**src/rtl/mr_pkg.sv**
```systemverilog
// mr_pkg: shared types and constants for the instruction fetch stage.
//   XLEN, IMAXLEN   address and instruction widths
//   ifetch_state_e  fetch FSM states (IF_IDLE, IF_REQ, IF_DRAIN)
//   IF_ENTRY_W      width of one prefetch FIFO entry {fault?, pc, inst}
//   pc_align()      clears PC bits [1:0]
// Optional feature macro: MR_IFETCH_FAULT_EN adds a fault bit to each entry.
package mr_pkg;

  localparam int XLEN    = 32;
  localparam int IMAXLEN = 32;

  typedef enum logic [1:0] {
    IF_IDLE  = 2'd0,
    IF_REQ   = 2'd1,
    IF_DRAIN = 2'd2
  } ifetch_state_e;

`ifdef MR_IFETCH_FAULT_EN
  localparam int IF_FAULT_W = 1;
`else
  localparam int IF_FAULT_W = 0;
`endif

  localparam int IF_ENTRY_W = XLEN + IMAXLEN + IF_FAULT_W;

  localparam logic [XLEN-1:0] PC_ALIGN_MASK = {{(XLEN-2){1'b1}}, 2'b00};

  function automatic logic [XLEN-1:0] pc_align(input logic [XLEN-1:0] a);
    return a & PC_ALIGN_MASK;
  endfunction

endpackage

```
**src/rtl/mr_sync_fifo.sv**
```systemverilog
// mr_sync_fifo: small synchronous FIFO with flush, reusable outside the fetch stage.
// Ports:
//   clk        clock
//   rst        synchronous active-low reset (0 = reset)
//   i_push     write i_wdata (ignored when full, unless a pop frees the slot this cycle)
//   i_pop      drop head entry (ignored when empty)
//   i_flush    empty the FIFO; wins over push and pop
//   i_wdata    entry to write
//   o_count    number of stored entries (0..DEPTH)
//   o_empty    no entries stored
//   o_head     entry at the head (meaningful only when !o_empty)
// DEPTH need not be a power of two: pointers wrap explicitly at DEPTH-1.
module mr_sync_fifo #(
    parameter int WIDTH = 8,
    parameter int DEPTH = 2
) (
    input  logic                       clk,
    input  logic                       rst,
    input  logic                       i_push,
    input  logic                       i_pop,
    input  logic                       i_flush,
    input  logic [WIDTH-1:0]           i_wdata,
    output logic [$clog2(DEPTH+1)-1:0] o_count,
    output logic                       o_empty,
    output logic [WIDTH-1:0]           o_head
);

    localparam int PTR_W = (DEPTH > 1) ? $clog2(DEPTH) : 1;
    localparam int CNT_W = $clog2(DEPTH + 1);

    logic [WIDTH-1:0] r_mem [DEPTH];
    logic [PTR_W-1:0] r_wr_ptr;
    logic [PTR_W-1:0] r_rd_ptr;
    logic [CNT_W-1:0] r_count;
    logic             w_do_push;
    logic             w_do_pop;

    function automatic logic [PTR_W-1:0] ptr_inc(input logic [PTR_W-1:0] p);
        if (p == PTR_W'(DEPTH - 1)) begin
            return '0;
        end
        return p + 1'b1;
    endfunction

    assign w_do_pop  = i_pop && (r_count != '0);
    assign w_do_push = i_push && ((r_count != CNT_W'(DEPTH)) || w_do_pop);

    always_ff @(posedge clk) begin
        if (!rst || i_flush) begin
            r_wr_ptr <= '0;
            r_rd_ptr <= '0;
            r_count  <= '0;
        end else begin
            if (w_do_push) begin
                r_wr_ptr <= ptr_inc(r_wr_ptr);
            end
            if (w_do_pop) begin
                r_rd_ptr <= ptr_inc(r_rd_ptr);
            end
            case ({w_do_push, w_do_pop})
                2'b10:   r_count <= r_count + 1'b1;
                2'b01:   r_count <= r_count - 1'b1;
                default: r_count <= r_count;
            endcase
        end
    end

    // Storage needs no reset: the count alone says which slots are live.
    always_ff @(posedge clk) begin
        if (rst && !i_flush && w_do_push) begin
            r_mem[r_wr_ptr] <= i_wdata;
        end
    end

    assign o_count = r_count;
    assign o_empty = (r_count == '0);
    assign o_head  = r_mem[r_rd_ptr];

endmodule

```
**src/rtl/mr_ifetch.sv**
```systemverilog
// mr_ifetch: instruction fetch stage.
// Owns the fetch PC, reads 32-bit words over a req/ack imem bus into a prefetch
// FIFO, and presents them to decode with a valid/ready handshake.
// Ports:
//   clk, rst                   clock; synchronous active-low reset (0 = reset)
//   imem_req / imem_addr       registered bus request; held stable until imem_ack
//   imem_ack / imem_rdata      read completion and data (ack ignored while imem_req=0)
//   imem_err                   bus error qualifying ack (MR_IFETCH_FAULT_EN only)
//   inst / inst_pc             FIFO head instruction and its PC
//   inst_valid / inst_ready    decode handshake; an entry pops when both are 1
//   inst_fault                 head entry carries a bus error (MR_IFETCH_FAULT_EN only)
//   redirect_valid/redirect_pc one-cycle restart request; target bits [1:0] cleared
//   o_dbg_state                current fetch FSM state (ifetch_state_e encoding)
// Optional feature macro: MR_IFETCH_FAULT_EN.
//
// Handshakes: a decode transfer happens on a clock edge where inst_valid and
// inst_ready are both 1; a bus transfer happens on an edge where imem_req and
// imem_ack are both 1. Once raised, imem_req/imem_addr do not change until that
// transfer completes, even across a redirect.
module mr_ifetch
  import mr_pkg::*;
#(
  parameter logic [XLEN-1:0] RESET_PC   = '0,
  parameter int              FIFO_DEPTH = 2
) (
  input  logic               clk,
  input  logic               rst,
  output logic               imem_req,
  output logic [XLEN-1:0]    imem_addr,
  input  logic               imem_ack,
  input  logic [IMAXLEN-1:0] imem_rdata,
`ifdef MR_IFETCH_FAULT_EN
  input  logic               imem_err,
  output logic               inst_fault,
`endif
  output logic [IMAXLEN-1:0] inst,
  output logic [XLEN-1:0]    inst_pc,
  output logic               inst_valid,
  input  logic               inst_ready,
  input  logic               redirect_valid,
  input  logic [XLEN-1:0]    redirect_pc,
  output logic [1:0]         o_dbg_state
);

  localparam int CNT_W = $clog2(FIFO_DEPTH + 1);

  ifetch_state_e         r_state;
  logic                  r_imem_req;
  logic [XLEN-1:0]       r_imem_addr;
  logic [XLEN-1:0]       r_fetch_pc;
  logic                  r_stopped;

  logic [CNT_W-1:0]      w_cnt;
  logic [CNT_W-1:0]      w_cnt_after_pop;
  logic                  w_empty;
  logic [IF_ENTRY_W-1:0] w_head;
  logic [IF_ENTRY_W-1:0] w_push_data;
  logic                  w_push;
  logic                  w_pop;
  logic                  w_err;
  logic                  w_room_now;
  logic                  w_room_after_push;
  logic [XLEN-1:0]       w_target;
  logic [XLEN-1:0]       w_pc_inc;

  assign w_target = pc_align(redirect_pc);
  assign w_pc_inc = r_fetch_pc + XLEN'(4);

  // A redirect flushes the FIFO, so neither the coincident ack nor pop may act.
  assign w_push = (r_state == IF_REQ) && imem_ack && !redirect_valid;
  assign w_pop  = inst_valid && inst_ready && !redirect_valid;

  // Free-slot tests account for this cycle's pop so a full FIFO being drained
  // still sustains one fetch per cycle.
  assign w_cnt_after_pop   = w_cnt - CNT_W'(w_pop);
  assign w_room_now        = int'(w_cnt_after_pop) < FIFO_DEPTH;
  assign w_room_after_push = (int'(w_cnt_after_pop) + 1) < FIFO_DEPTH;

`ifdef MR_IFETCH_FAULT_EN
  assign w_err       = imem_err;
  assign w_push_data = {w_err, r_imem_addr, (w_err ? '0 : imem_rdata)};
  assign inst_fault  = !w_empty && w_head[IF_ENTRY_W-1];
`else
  assign w_err       = 1'b0;
  assign w_push_data = {r_imem_addr, imem_rdata};
`endif

  mr_sync_fifo #(
    .WIDTH (IF_ENTRY_W),
    .DEPTH (FIFO_DEPTH)
  ) u_fifo (
    .clk     (clk),
    .rst     (rst),
    .i_push  (w_push),
    .i_pop   (w_pop),
    .i_flush (redirect_valid),
    .i_wdata (w_push_data),
    .o_count (w_cnt),
    .o_empty (w_empty),
    .o_head  (w_head)
  );

  // Fetch FSM. In IF_REQ imem_addr equals r_fetch_pc; in IF_DRAIN r_fetch_pc
  // holds the redirect target while the abandoned request completes.
  always_ff @(posedge clk) begin
    if (!rst) begin
      r_state     <= IF_IDLE;
      r_imem_req  <= 1'b0;
      r_imem_addr <= RESET_PC;
      r_fetch_pc  <= RESET_PC;
      r_stopped   <= 1'b0;
    end else if (redirect_valid) begin
      r_fetch_pc <= w_target;
      r_stopped  <= 1'b0;
      if ((r_state != IF_IDLE) && !imem_ack) begin
        // Bus still owes an ack for the old address; wait it out.
        r_state <= IF_DRAIN;
      end else begin
        r_state     <= IF_REQ;
        r_imem_req  <= 1'b1;
        r_imem_addr <= w_target;
      end
    end else begin
      case (r_state)
        IF_IDLE: begin
          if (!r_stopped && w_room_now) begin
            r_state     <= IF_REQ;
            r_imem_req  <= 1'b1;
            r_imem_addr <= r_fetch_pc;
          end
        end
        IF_REQ: begin
          if (imem_ack) begin
            r_fetch_pc <= w_pc_inc;
            if (w_err) begin
              r_state    <= IF_IDLE;
              r_imem_req <= 1'b0;
              r_stopped  <= 1'b1;
            end else if (w_room_after_push) begin
              r_imem_addr <= w_pc_inc;
            end else begin
              r_state    <= IF_IDLE;
              r_imem_req <= 1'b0;
            end
          end
        end
        IF_DRAIN: begin
          if (imem_ack) begin
            r_state     <= IF_REQ;
            r_imem_addr <= r_fetch_pc;
          end
        end
        default: begin
          r_state    <= IF_IDLE;
          r_imem_req <= 1'b0;
        end
      endcase
    end
  end

  assign imem_req    = r_imem_req;
  assign imem_addr   = r_imem_addr;
  assign inst_valid  = !w_empty;
  assign inst_pc     = w_head[IMAXLEN +: XLEN];
  assign inst        = w_head[0 +: IMAXLEN];
  assign o_dbg_state = r_state;

endmodule

```
**config.mk**
```make
export PLATFORM = asap7
export DESIGN_NAME = mr_ifetch
export DESIGN_NICKNAME = d
export VERILOG_FILES = /design/src/rtl/mr_pkg.sv /design/src/rtl/mr_sync_fifo.sv /design/src/rtl/mr_ifetch.sv
export SDC_FILE = /design/constraint.sdc
export NUM_CORES = 1
export LEC_CHECK = 0
export BUFFER_PORTS_ARGS = -buffer_cell BUFx2_ASAP7_75t_R
export CAP_MARGIN = 0
export CORE_MARGIN = 1
export CORE_UTILIZATION = 62
export CORNER = TC
export CTS_CLUSTER_SIZE = 12
export DETAILED_ROUTE_END_ITERATION = 8
export PLACE_DENSITY = 0.95
export REMOVE_ABC_BUFFERS = 1
export SYNTH_ARGS = -nofsm -noshare
export SYNTH_HDL_FRONTEND = slang
export SYNTH_SLANG_ARGS = --single-unit
export TNS_END_PERCENT = 30
```
**constraint.sdc**
```tcl
# times in ps, capacitances in fF
create_clock -name clk -period 853 [get_ports clk]
set_input_delay 213.25 -clock clk [delete_from_list [all_inputs] [get_ports clk]]
set_output_delay 213.25 -clock clk [all_outputs]
set_load 1 [all_outputs]
```
# [After elaboration in Yosys (flattened, before gate mapping)]
# Memory sizes are Yosys's and may differ from the RTL's. A register that Yosys moved wholly into a read port is not among the register bits.
# Index checks and enable logic that the tools add are counted.
[totals] reg_bits=71 latchBits=0 ramBits=128 mem_bits_ro=0 in_bits=69 output_inout_bits=100 memories=1
[classes] n_addsub=7 mul=0 n_div=0 n_lt_le_gt_ge=2 n_eq_ne=12 shifts=0 muxes=38 bitwise_logic=1 reduce_logical=29
[mem_list] name="u_fifo.r_mem" words=2 word_bits=64 read_ports=1 rd_ports_with_merged_regs=1 wr=1 line="mr_sync_fifo.sv:31" rtl="logic [WIDTH-1:0] r_mem [DEPTH];"
[ops] cell="two-way mux 32 bit" n=9
[ops] cell="one-hot mux 32 bit (3 select lines)" n=1
[ops] cell="adder 32 x 3 -> 32 bit, second input constant" n=1
[ops] cell="two-way mux 1 bit" n=19
[ops] cell="!= test 3 bit, second input constant" n=5
[ops] cell="two-way mux 2 bit" n=6
[ops] cell="nonzero test 2 bit" n=5
[ops] cell="logical AND 1 bit" n=9
[ops] cell="!= test 2 bit, second input constant" n=3
[ops] cell="one-hot mux 2 bit (3 select lines)" n=1
[ops] cell="AND reduction 6 bit" n=1
[ops] cell="AND reduction 5 bit" n=1
[ops] cell="== test 2 x 1 -> 1 bit, second input constant" n=2
[ops] cell="== test 2 bit, second input constant" n=2
[ops] cell="logical NOT 1 bit" n=4
[ops] cell="logical NOT 2 bit" n=2
[ops] cell="one-hot mux 2 bit (2 select lines)" n=1
[ops] cell="AND reduction 2 bit" n=2
[ops] cell="AND reduction 4 bit" n=1
[ops] cell="nonzero test 4 bit" n=1
[ops] cell="adder 2 x 1 -> 3 bit, second input constant" n=1
[ops] cell="< comparator 3 x 2 -> 1 bit, second input constant" n=1
[ops] cell="one-hot mux 1 bit (3 select lines)" n=1
[ops] cell="adder 1 bit, second input constant" n=2
[ops] cell="other kinds (7)" n=8

# [Longest topological paths before layout]
# Gate-level depths: netlist (run 1).
[depth] word_depth=11 depth_mapped=9 mapped_depth_nobuf=6

# [Modules after synthesis]
# From an unflattened synthesis (run 1), not the netlist that was laid out.
[unflattened] cells_unflattened=1167 hier_area_um2=153.119
[by_module_without_submodules] mod="mr_sync_fifo" instances=1 cells_per_inst=665 area_per_inst_um2=91.796 seq_area_each_um2=38.783
[by_module_without_submodules] mod="mr_ifetch" instances=1 cells_per_inst=502 area_per_inst_um2=61.323 seq_area_each_um2=18.371

# [Worst setup path before layout (run 1)]
# Ideal clock, no wire load.
[synth_timing] path_kind="input to register" start="input port imem_ack" end="memory u_fifo.r_mem[1][55] (netlist bit)" setup_time_ps=18.0 arrival_ps=450.9 t_required_ps=835.0 slack_ps=384.2 cell_stages=8 path_cell_list="INVx1 > OR3x1 > BUFx2 > OR5x1 > BUFx2 > BUFx2 > NAND2x1 > OA21x2"
[synth_between] elab_chain_len=6
[synth_rtl] element="start, declared" line="mr_ifetch.sv:30" rtl="input logic imem_ack,"
[synth_rtl] element="logical AND 1 bit (2 in series)" line="mr_ifetch.sv:70" rtl="assign w_push = (r_state == IF_REQ) && imem_ack && !redirect_valid;"
[synth_rtl] element="logical AND 1 bit" line="mr_sync_fifo.sv:46" rtl="assign w_do_push = i_push && ((r_count != CNT_W'(DEPTH)) || w_do_pop);"
[synth_rtl] element="logical AND 1 bit" line="mr_sync_fifo.sv:70" rtl="if (rst && !i_flush && w_do_push) begin"
[synth_rtl] element="two-way mux 1 bit" line="mr_sync_fifo.sv:70"
[synth_rtl] element="two-way mux 1 bit (not written as such)" line="mr_sync_fifo.sv:71" rtl="r_mem[r_wr_ptr] <= i_wdata;"
[synth_rtl] element="end, declared" line="mr_sync_fifo.sv:31"
# Every way passes these cells.

==> results of run 1 <==
-- area by class of cell --
type / count / area [um^2]
Clock buffer: 24 / 5.47
Clock inverter: 6 / 0.642
Fill cell: 1054 / 66.3
Inverter: 110 / 4.86
Multi-Input combinational cell: 738 / 73.5
Sequential cell: 192 / 56.0
Tap cell: 110 / 3.21
Tie cell: 4 / 0.175
Timing Repair Buffer: 172 / 12.8
-- state kept, by name, indices dropped and copies added, names as in the netlist, named ones only --
name,cells
o_dbg_state,2
u_fifo.r_wr_ptr,1
u_fifo.r_mem,124
imem_addr,30
r_fetch_pc,30
u_fifo.r_rd_ptr,1
imem_req,1
u_fifo.o_count,2
-- cells in the final DEF (no fill, tap or decap), types with 2 or more instances in the layout --
master	netlist	routed
XNOR2x1	4	4
NAND2x1	136	136
XNOR2x2	13	13
AO221x1	7	7
OR2x2	17	17
AO21x1	90	90
AND2x2	69	69
OA21x2	181	181
XOR2x2	15	15
DFFHQNx1	192	191
AND3x1	18	18
OR3x1	41	41
AOI221x1	3	3
AND4x1	4	4
INVx5	0	3
BUFx2	81	164
INVx1	108	107
NOR3x1	2	2
TIELOx1	1	4
BUFx24	0	4
INVx2	2	3
AOI21x1	6	6
BUFx3	5	9
OR5x1	5	5
NOR2x1	46	46
OR4x1	26	26
AOI211x1	9	9
BUFx10	0	18
OAI21x1	17	17
OA211x2	24	24
-- layer usage --
| metal | GRT usage | vias to the layer above | share of wire |
|---|---|---|---|
| M5 | 0.0312 | 0 | 0.039 |
| M2 | 0.244 | 5136 | 0.37 |
| M3 | 0.209 | 613 | 0.46 |
| M4 | 0.0368 | 95 | 0.12 |
| M6 | 0 | 0 | 0 |
| M1 | - | 3935 | - |
| M7 | 0 | - | 0 |
-- logic make-up (layout without fill, tap and decap cells) --
family          after synthesis  count (layout)  synth area share
simple gates                366             366             0.233
compound gates              340             340             0.252
buf+inv                     198             312            0.0814
flops                       192             192             0.397
xor+xnor                     32              32            0.0368
other cells                   1               4          0.000310
-- power by group --
part / internal, uW / switching, uW
clock: 140 / 101
combinational: 129 / 78.6
sequential: 338 / 35.1
-- worst register-to-register path: cells and delay by family, from the launching register on --
kind	cells	stage delay, ps
and+or+nand+nor	4	344
DFF	1	94
buffers and inverters	1	32
AOI/OAI and AO/OA	1	17
-- worst min-delay path by stage --
| stage | cells past startpoint | start | endpoint | slack (ps) |
|---|---|---|---|---|
| after detailed placement | 1 | imem_addr[23]$_SDFFE_PN0P_ | imem_addr[23]$_SDFFE_PN0P_ | 58 |
| after CTS | 1 | imem_addr[14]$_SDFFE_PN0P_ | imem_addr[14]$_SDFFE_PN0P_ | 59 |
| after global placement | 1 | imem_addr[14]$_SDFFE_PN0P_ | imem_addr[14]$_SDFFE_PN0P_ | 58 |
| after global routing | 1 | imem_addr[17]$_SDFFE_PN0P_ | imem_addr[17]$_SDFFE_PN0P_ | 61 |
| after floorplan | 1 | imem_addr[14]$_SDFFE_PN0P_ | imem_addr[14]$_SDFFE_PN0P_ | 56 |
| final | 1 | imem_addr[19]$_SDFFE_PN0P_ | imem_addr[19]$_SDFFE_PN0P_ | 58 |
-- stage by stage --
step	std cells	utilization	total power [uW]	hold slack, ps	setup WS, ps
floorplan	1044	-	535	56.4	108
global placement	1326	0.675	587	58.3	230
detailed placement	1326	0.675	590	58.4	228
CTS	1356	0.703	825	58.8	264
global route	1356	0.703	844	60.9	227
finish	1356	0.703	821	58.1	234
==> metrics.txt, run 1 <==
drt initial violations 146; CTS clk-pin slew, worst paths 19 ps; net count reported at finish 1304; Seq/Total Area, Yosys 0.397; routed len/inst 1.89 um; area of the core 223 um^2; family with the most delay on the worst path flip-flops; routed via count 9779; cts hold-fix bufs 0; H-tree Lvls 4; CTS tree built; routability cong. 0.589; Post-Syn Area 141 um^2; WL final 2570 um; DR WL M3 1190 um; CP Cell Sequence BUFx10, NAND2x1, OA21x2, BUFx2; TritonCTS buffer count 17; Post-synth top cells DFFHQNx1, OA21x2, NAND2x1, INVx1, AO21x1; status finished, final reports clean; Worst setup endpoint inst_pc[28]; RSZ-0062 raised after global routing no; Critical Path Fanout Max 85; Area Growth Syn to Fin 11.1%; synth warn 1; CTS sink cnt 192; vias in the first global route 9033; power density over cell area 5240 nW/um^2; Reg-to-Reg End u_fifo.r_mem[1][12]$_DFFE_PP_; post-synth top area share 0.397; post-DP HPWL 1750 um; Rel. slew slack 0.268; CTS Root Cell BUFx4; Async S/R FF share, synth 0; Critical Path RT 640 ps; Global Route Usage Sum 0.106; CP startpoint kind flip-flop; # Max-Cap Violations 0; # setup viols final 0; initial core utilization 0.633; largest net degree at the start of global routing 86; CP Buf/Inv Count 2; critical path class flip-flop to output pin; row count 55; DR pass1 iterations 4; CP max stage delay 126 ps; maximum vdd drop 1.91 mV; die height 17.1 um; gr ovfl total 0; reg2reg path depth 6; post-cts resize count 0; Vias/cell 7.21; Final Hold Viols 0; post-synthesis area per instance 0.125 um^2; DR WL M4 319 um; Distinct cells, synth 33; Worst Skew 6.14 ps; wire length of the first global-routing pass 4100 um; Hold Path Class flip-flop to flip-flop; Lkg Pwr 0.137 uW; max-slew violations 0; ranking of synthesized cells by area DFFHQNx1, OA21x2, NAND2x1; share of layout cells above drive strength 1 0.423; reg-to-reg critical path startpoint o_dbg_state[1]$_SDFFE_PN0P_; post-CTS setup buffers 0; r2r setup slk 352 ps; IO buf count 162; top-count cell post-synth DFFHQNx1; Mapped Cells 1129; Worst-Margin Slew 234 ps; Main synth FF type DFFHQNx1; Arr. time, crit path 406 ps; slowest CP cell DFFHQNx3; setup TNS 0 ps; M2 wire length 956 um; Synth area leader DFFHQNx1; dpl cell area 151 um^2; die width 17.1 um; Max Freq 1620 MHz; DR DRC count 0; period utilization 0.726; Worst path depth 4; #FFs+latches synth 192; antenna cells 0; post-route minimum period 619 ps; IO Pins 169; Clk Latency, worst-skew pair 85 ps; Die ar. 292 um^2; final instance area 157 um^2; CP Capture Type output pin; clock tree buffer depth 2; Final ANT Viol Nets 0
No activity file was read; power rests on OpenSTA's default activity.
==> run 2: changes to the inputs <==
--- a/config.mk
+++ b/config.mk
@@ -8,11 +8,11 @@
 export BUFFER_PORTS_ARGS = -buffer_cell BUFx2_ASAP7_75t_R
 export CAP_MARGIN = 0
 export CORE_MARGIN = 1
-export CORE_UTILIZATION = 62
+export CORE_UTILIZATION = 58
 export CORNER = TC
 export CTS_CLUSTER_SIZE = 12
 export DETAILED_ROUTE_END_ITERATION = 8
-export PLACE_DENSITY = 0.95
+export PLACE_DENSITY = 0.93
 export REMOVE_ABC_BUFFERS = 1
 export SYNTH_ARGS = -nofsm -noshare
 export SYNTH_HDL_FRONTEND = slang
==> constraint.sdc (replaced) <==
# times in ps, capacitances in fF
create_clock -name clk -period 630 [get_ports clk]
set_input_delay 157.5 -clock clk [delete_from_list [all_inputs] [get_ports clk]]
set_output_delay 157.5 -clock clk [all_outputs]
set_load 1 [all_outputs]
==> run 2 against run 1 <==
  * Via count increased by 1.1%
  * Die area increased by 6.1%
  * Design area decreased by 0.23%
  * Wire length increased by 2.8%
  * Critical path type unchanged
  * Largest cell class unchanged
  * Largest power group unchanged
  * Final cell count increased by 0.59%
  * First-iteration DRC count increased by 62%
  * Combinational power increased by 36%
  * Clock skew decreased by 0.37 ps
  * Sequential power increased by 35%
  * Worst hold slack got worse by 0.11 ps
  * Worst setup slack got worse by 120 ps
==> metrics.txt, run 2 (synthesis gave the netlist of run 1 again) <==
CP max stage delay 116 ps (was 126 ps); Final ANT Viol Nets 0 (unchanged); post-route minimum period 514 ps; CP startpoint kind flip-flop (unchanged); die height 17.6 um (was 17.1 um); clock tree buffer depth 2 (unchanged); post-cts resize count 0 (unchanged); most frequent cells in the layout DFFHQNx1, OA21x2, BUFx2, NAND2x1, INVx1 (unchanged); share of layout cells above drive strength 1 0.425 (was 0.423); family with the most delay on the worst path flip-flops (unchanged); Hold Path Class flip-flop to flip-flop (unchanged); maximum vdd drop 2.51 mV (was 1.91 mV); Worst-Margin Slew 210 ps (was 234 ps); CP Cell Sequence BUFx3, NAND2x1, OA21x2, BUFx2 (was BUFx10, NAND2x1, OA21x2, BUFx2); Die ar. 309 um^2 (was 292 um^2); power density over cell area 6830 nW/um^2 (was 5240 nW/um^2); Final Hold Viols 0 (unchanged); DR pass1 iterations 4 (unchanged); area of the core 239 um^2 (was 223 um^2); CTS tree built (unchanged); Lkg Pwr 0.136 uW (was 0.137 uW); routed len/inst 1.94 um (was 1.89 um); slowest CP cell DFFHQNx3 (unchanged); routability cong. 0.563 (was 0.589); Global Route Usage Sum 0.103 (was 0.106); post-CTS setup buffers 0 (unchanged); Arr. time, crit path 357 ps (was 406 ps); wire length of the first global-routing pass 4230 um (was 4100 um); IO Pins 169 (unchanged); Vias/cell 7.25 (was 7.21); M3 Resource Use GR 0.207 (was 0.209); antenna cells 0 (unchanged); Power Total 1070 uW (was 821 uW); Rel. slew slack 0.345 (was 0.268); drt initial violations 237 (was 146); DR DRC count 0 (unchanged); GR Util M2 0.228 (was 0.244); status finished, final reports clean (unchanged); IO buf count 162 (unchanged); Max Freq 1940 MHz; cts hold-fix bufs 0 (unchanged); # setup viols final 0 (unchanged); setup TNS 0 ps (unchanged); critical path class flip-flop to output pin (unchanged); H-tree Lvls 4 (unchanged); most common cell after layout, fill and taps aside DFFHQNx1 (unchanged); gr ovfl total 0 (unchanged); CP Buf/Inv Count 2 (unchanged); routed via count 9887 (was 9779); largest register by flop count u_fifo.r_mem (unchanged); CTS Root Cell BUFx4 (unchanged); # Max-Cap Violations 0 (unchanged); CTS clk-pin slew, worst paths 18 ps (was 19 ps); CP Capture Type output pin (unchanged); Clk Latency, worst-skew pair 85 ps (about the same); WL final 2640 um (was 2570 um); Critical Path Fanout Max 35 (was 85); FF+latch area 56.0 um^2 (unchanged); M4 usage 0.0381 (was 0.0368); post-DP HPWL 1790 um (was 1750 um); die width 17.6 um (was 17.1 um); CTS sink cnt 192 (unchanged); row count 57 (was 55); Fillers 1196 (was 1054); max reg flops 124 (unchanged); TritonCTS buffer count 17 (unchanged); multi-input logic area 73.5 um^2 (unchanged); Area Growth Syn to Fin 10.8% (was 11.1%); period utilization 0.817; RSZ-0062 raised after global routing no (unchanged); vias in the first global route 9392 (was 9033); max-slew violations 0 (unchanged); Top Usage Layer GRT M2 (unchanged); largest net degree at the start of global routing 93 (was 86); Worst Skew 5.77 ps (was 6.14 ps); net count reported at finish 1306 (was 1304); initial core utilization 0.589 (was 0.633); Critical Path RT 473 ps (was 640 ps)
-- run 2: per-stage QoR --
| stage | cell area [um^2] | instances | setup WS, ps | utilization | hold slack [ps] |
|---|---|---|---|---|---|
| 2_1_floorplan | 135 | 1044 | -59.0 | - | 56.4 |
| 3_3_place_gp | 151 | 1332 | 143 | 0.631 | 58.4 |
| 3_5_place_dp | 151 | 1332 | 144 | 0.631 | 58.2 |
| 4_1_cts | 156 | 1364 | 117 | 0.653 | 59.3 |
| 5_1_grt | 156 | 1364 | 100 | 0.653 | 61.1 |
| 6_report | 156 | 1364 | 116 | 0.653 | 58.0 |
-- run 2: worst register-to-register path, stage by stage (launching register included) --
cell	delay, ps
DFFHQNx1	94
INVx2	36
OR3x1	42
BUFx3	47
NOR2x1	36
AND3x1	32
BUFx6f	46
NOR2x1	49
AO21x1	26
-- run 2: metal layers --
metal / part of all wire / wire length (um)
M7: 0 / 0
M5: 0.038 / 100
M3: 0.47 / 1240
M6: 0 / 0
M2: 0.37 / 965
M4: 0.13 / 337
-- run 2: final cells by class --
class	instances	share of cell area
tie cells	4	0.00112
clock inverters	8	0.00653
repair buffers	174	0.0838
inverters	110	0.0311
multi-input cells	738	0.470
flip-flops and latches	192	0.358
clock buffers	24	0.0276
well taps	114	0.0213
-- run 2: final timing paths --
| path | startpoint | end | slack (ps) | depth (start not counted) |
|---|---|---|---|---|
| worst max register to register | o_dbg_state[1]$_SDFFE_PN0P_ | u_fifo.r_mem[0][24]$_DFFE_PP_ | 216 | 8 |
| worst min-delay path | imem_addr[4]$_SDFFE_PN0P_ | imem_addr[4]$_SDFFE_PN0P_ | 58 | 1 |
| worst max-delay path | flip-flop | inst_pc[30] | 116 | 4 |
| worst min register to register | imem_addr[4]$_SDFFE_PN0P_ | imem_addr[4]$_SDFFE_PN0P_ | 58 | 1 |
-- run 2: power by group --
| part | leakage [uW] | switching, uW | internal [uW] |
|---|---|---|---|
| Clock | 0.00727 | 137 | 145 |
| Combinational | 0.0852 | 107 | 175 |
| Sequential | 0.0434 | 47.4 | 457 |
| Total | 0.136 | 291 | 777 |
==> run 3: changes to the inputs <==
--- a/config.mk
+++ b/config.mk
@@ -8,11 +8,11 @@
 export BUFFER_PORTS_ARGS = -buffer_cell BUFx2_ASAP7_75t_R
 export CAP_MARGIN = 0
 export CORE_MARGIN = 1
-export CORE_UTILIZATION = 58
+export CORE_UTILIZATION = 52
 export CORNER = TC
 export CTS_CLUSTER_SIZE = 12
 export DETAILED_ROUTE_END_ITERATION = 8
-export PLACE_DENSITY = 0.93
+export PLACE_DENSITY = 0.89
 export REMOVE_ABC_BUFFERS = 1
 export SYNTH_ARGS = -nofsm -noshare
 export SYNTH_HDL_FRONTEND = slang
==> constraint.sdc (replaced) <==
# times in ps, capacitances in fF
create_clock -name clk -period 410 [get_ports clk]
set_input_delay 102.5 -clock clk [delete_from_list [all_inputs] [get_ports clk]]
set_output_delay 102.5 -clock clk [all_outputs]
set_load 1 [all_outputs]
==> run 3 against run 2 <==
  * Die area increased by 10%
  * Clock skew grew 0.60 ps
  * Count of clock-buffer cells in the layout is 6 higher
  * Wire length is 2.4% higher
  * Non-clock buffer count increased by 22
  * Utilization down 5.2 points
  * Critical endpoint is now inst[20]
  * Largest cell class unchanged
==> metrics.txt, run 3 (synthesis gave the netlist of run 1 again) <==
status finished, final reports clean (unchanged); period utilization 0.977; CP max stage delay 87 ps (was 116 ps); CP Buf/Inv Count 2 (unchanged); antenna cells 0 (unchanged); power density over cell area 10800 nW/um^2 (was 6830 nW/um^2); Final Hold Viols 0 (unchanged); net count reported at finish 1328 (was 1306); IO buf count 162 (unchanged); Clk Latency, worst-skew pair 86 ps (was 85 ps); share of layout cells above drive strength 1 0.435 (was 0.425); largest register by flop count u_fifo.r_mem (unchanged); routed len/inst 1.94 um (about the same); RSZ-0062 raised after global routing no (unchanged); row count 60 (was 57); largest net degree at the start of global routing 65 (was 93); Inst Count DP 1357 (was 1332); CTS sink cnt 192 (unchanged); post-route minimum period 401 ps; WL final 2710 um (was 2640 um); r2r setup slk 30 ps (was 216 ps); Worst Skew 6.37 ps (was 5.77 ps); CP startpoint kind flip-flop (unchanged); IO Pins 169 (unchanged); CTS Root Cell BUFx4 (unchanged); CP Cell Sequence BUFx24, NAND2x1, OA21x2, BUFx2 (was BUFx3, NAND2x1, OA21x2, BUFx2); CTS clk-pin slew, worst paths 18 ps (about the same); # setup viols final 0 (unchanged); area of the core 266 um^2 (was 239 um^2); max reg flops 124 (unchanged); Worst setup endpoint inst[20] (was inst_pc[30]); vias in the first global route 9204 (was 9392); Rel. slew slack 0.626 (was 0.345); maximum vdd drop 4.74 mV (was 2.51 mV); Fillers 1314 (was 1196); Worst path depth 4 (unchanged); clock tree buffer depth 2 (unchanged); Reg-to-Reg End imem_addr[13]$_SDFFE_PN0P_ (was u_fifo.r_mem[0][24]$_DFFE_PP_); Worst-Margin Slew 120 ps (was 210 ps); reg2reg path depth 6 (was 8); Critical Path Fanout Max 62 (was 35); Hold Path Class input pin to flip-flop (was flip-flop to flip-flop); reg-to-reg critical path startpoint r_fetch_pc[3]$_SDFFE_PN0P_ (was o_dbg_state[1]$_SDFFE_PN0P_); H-tree Lvls 4 (unchanged); Final ANT Viol Nets 0 (unchanged); Die ar. 341 um^2 (was 309 um^2); family with the most delay on the worst path flip-flops (unchanged); max-slew violations 0 (unchanged); routability cong. 0.579 (was 0.563); CTS tree built (unchanged); routed via count 9931 (was 9887); wire length of the first global-routing pass 4410 um (was 4230 um); most frequent cells in the layout DFFHQNx1, OA21x2, BUFx2, NAND2x1, INVx1 (unchanged); DR DRC count 0 (unchanged); TritonCTS buffer count 17 (unchanged); Global Route Usage Sum 0.0963 (was 0.103); Max Freq 2500 MHz; post-cts resize count 0 (unchanged); gr ovfl total 0 (unchanged); Lkg Pwr 0.143 uW (was 0.136 uW); Critical Path RT 308 ps (was 473 ps); die width 18.5 um (was 17.6 um); Vias/cell 7.13 (was 7.25); critical path class flip-flop to output pin (unchanged); DR pass1 iterations 4 (unchanged); drt initial violations 211 (was 237); final cell count without fillers 1392 (was 1364); # Max-Cap Violations 0 (unchanged); Area Growth Syn to Fin 13.4% (was 10.8%); Arr. time, crit path 298 ps (was 357 ps); CP Capture Type output pin (unchanged); hold slack 38.2 ps (was 58.0 ps); die height 18.5 um (was 17.6 um); post-DP HPWL 1910 um (was 1790 um); most common cell after layout, fill and taps aside DFFHQNx1 (unchanged); initial core utilization 0.530 (was 0.589); slowest CP cell DFFHQNx3 (unchanged)
[run 3: cell types whose count changed in the layout (fill, tap and decap cells not counted)]
cell          previous run  this run
BUFx24                   0         5
BUFx4f                   4         3
BUFx2                  163       167
BUFx6f                   4         7
INVx5                    5         1
INVx3                    1         0
CKINVDCx5p33             1         0
BUFx3                    8        25
[run 3: metrics by stage]
step | TNS [ps] | utilization | total power, uW | area [um^2] | setup WS [ps]
after CTS | 0 | 0.602 | 1740 | 160 | 16.9
after floorplan | -37505 | - | 1110 | 135 | -224
after global routing | 0 | 0.602 | 1780 | 160 | 3.17
final | 0 | 0.602 | 1730 | 160 | 9.40
after detailed placement | 0 | 0.576 | 1230 | 153 | 22.3
after global placement | 0 | 0.576 | 1230 | 153 | 26.2
[run 3: worst register-to-register path: cells and delay by family, from the launching register on]
| family | cells | stage delay [ps] |
|---|---|---|
| flops | 1 | 73 |
| compound gates | 2 | 64 |
| simple gates | 4 | 235 |
[run 3: metal layers]
metal	routed length [um]	vias to the layer above	track usage
M1	-	3986	-
M2	1070	5290	0.231
M3	1260	556	0.185
M4	289	99	0.0330
M5	85	0	0.0233
M6	0	0	0
M7	0	-	0
[run 3: how the worst min path moves through the flow]
stage | slack [ps] | end | depth (start not counted) | from
detailed placement | 58 | imem_addr[14]$_SDFFE_PN0P_ | 1 | imem_addr[14]$_SDFFE_PN0P_
finish | 38 | u_fifo.r_mem[0][18]$_DFFE_PP_ | 2 | imem_rdata[18]
CTS | 36 | u_fifo.r_mem[0][18]$_DFFE_PP_ | 2 | imem_rdata[18]
global placement | 58 | imem_addr[14]$_SDFFE_PN0P_ | 1 | imem_addr[14]$_SDFFE_PN0P_
global route | 32 | u_fifo.r_mem[0][18]$_DFFE_PP_ | 2 | imem_rdata[18]
floorplan | 56 | imem_addr[14]$_SDFFE_PN0P_ | 1 | imem_addr[14]$_SDFFE_PN0P_
[run 3: cell type report]
type                            count  area (um^2)  share of cell area
Sequential cell                   192         56.0               0.350
Clock buffer                       30         6.12              0.0383
Tie cell                            4        0.175             0.00109
Clock inverter                      2        0.219             0.00137
Multi-Input combinational cell    738         73.5               0.460
Timing Repair Buffer              196         15.6              0.0973
Inverter                          110         4.86              0.0303
Tap cell                          120         3.50              0.0219
[run 3: timing repair]
item,4_1_cts,5_1_grt
hold buffers,0,0
setup buffers,3,0
setup endpoints to repair,45,0
[run 3: where the power goes]
group	total, uW	switching, uW	internal [uW]	leakage (uW)
logic	441	167	274	0.0905
registers	774	71.5	703	0.0434
clock network	514	203	312	0.00940
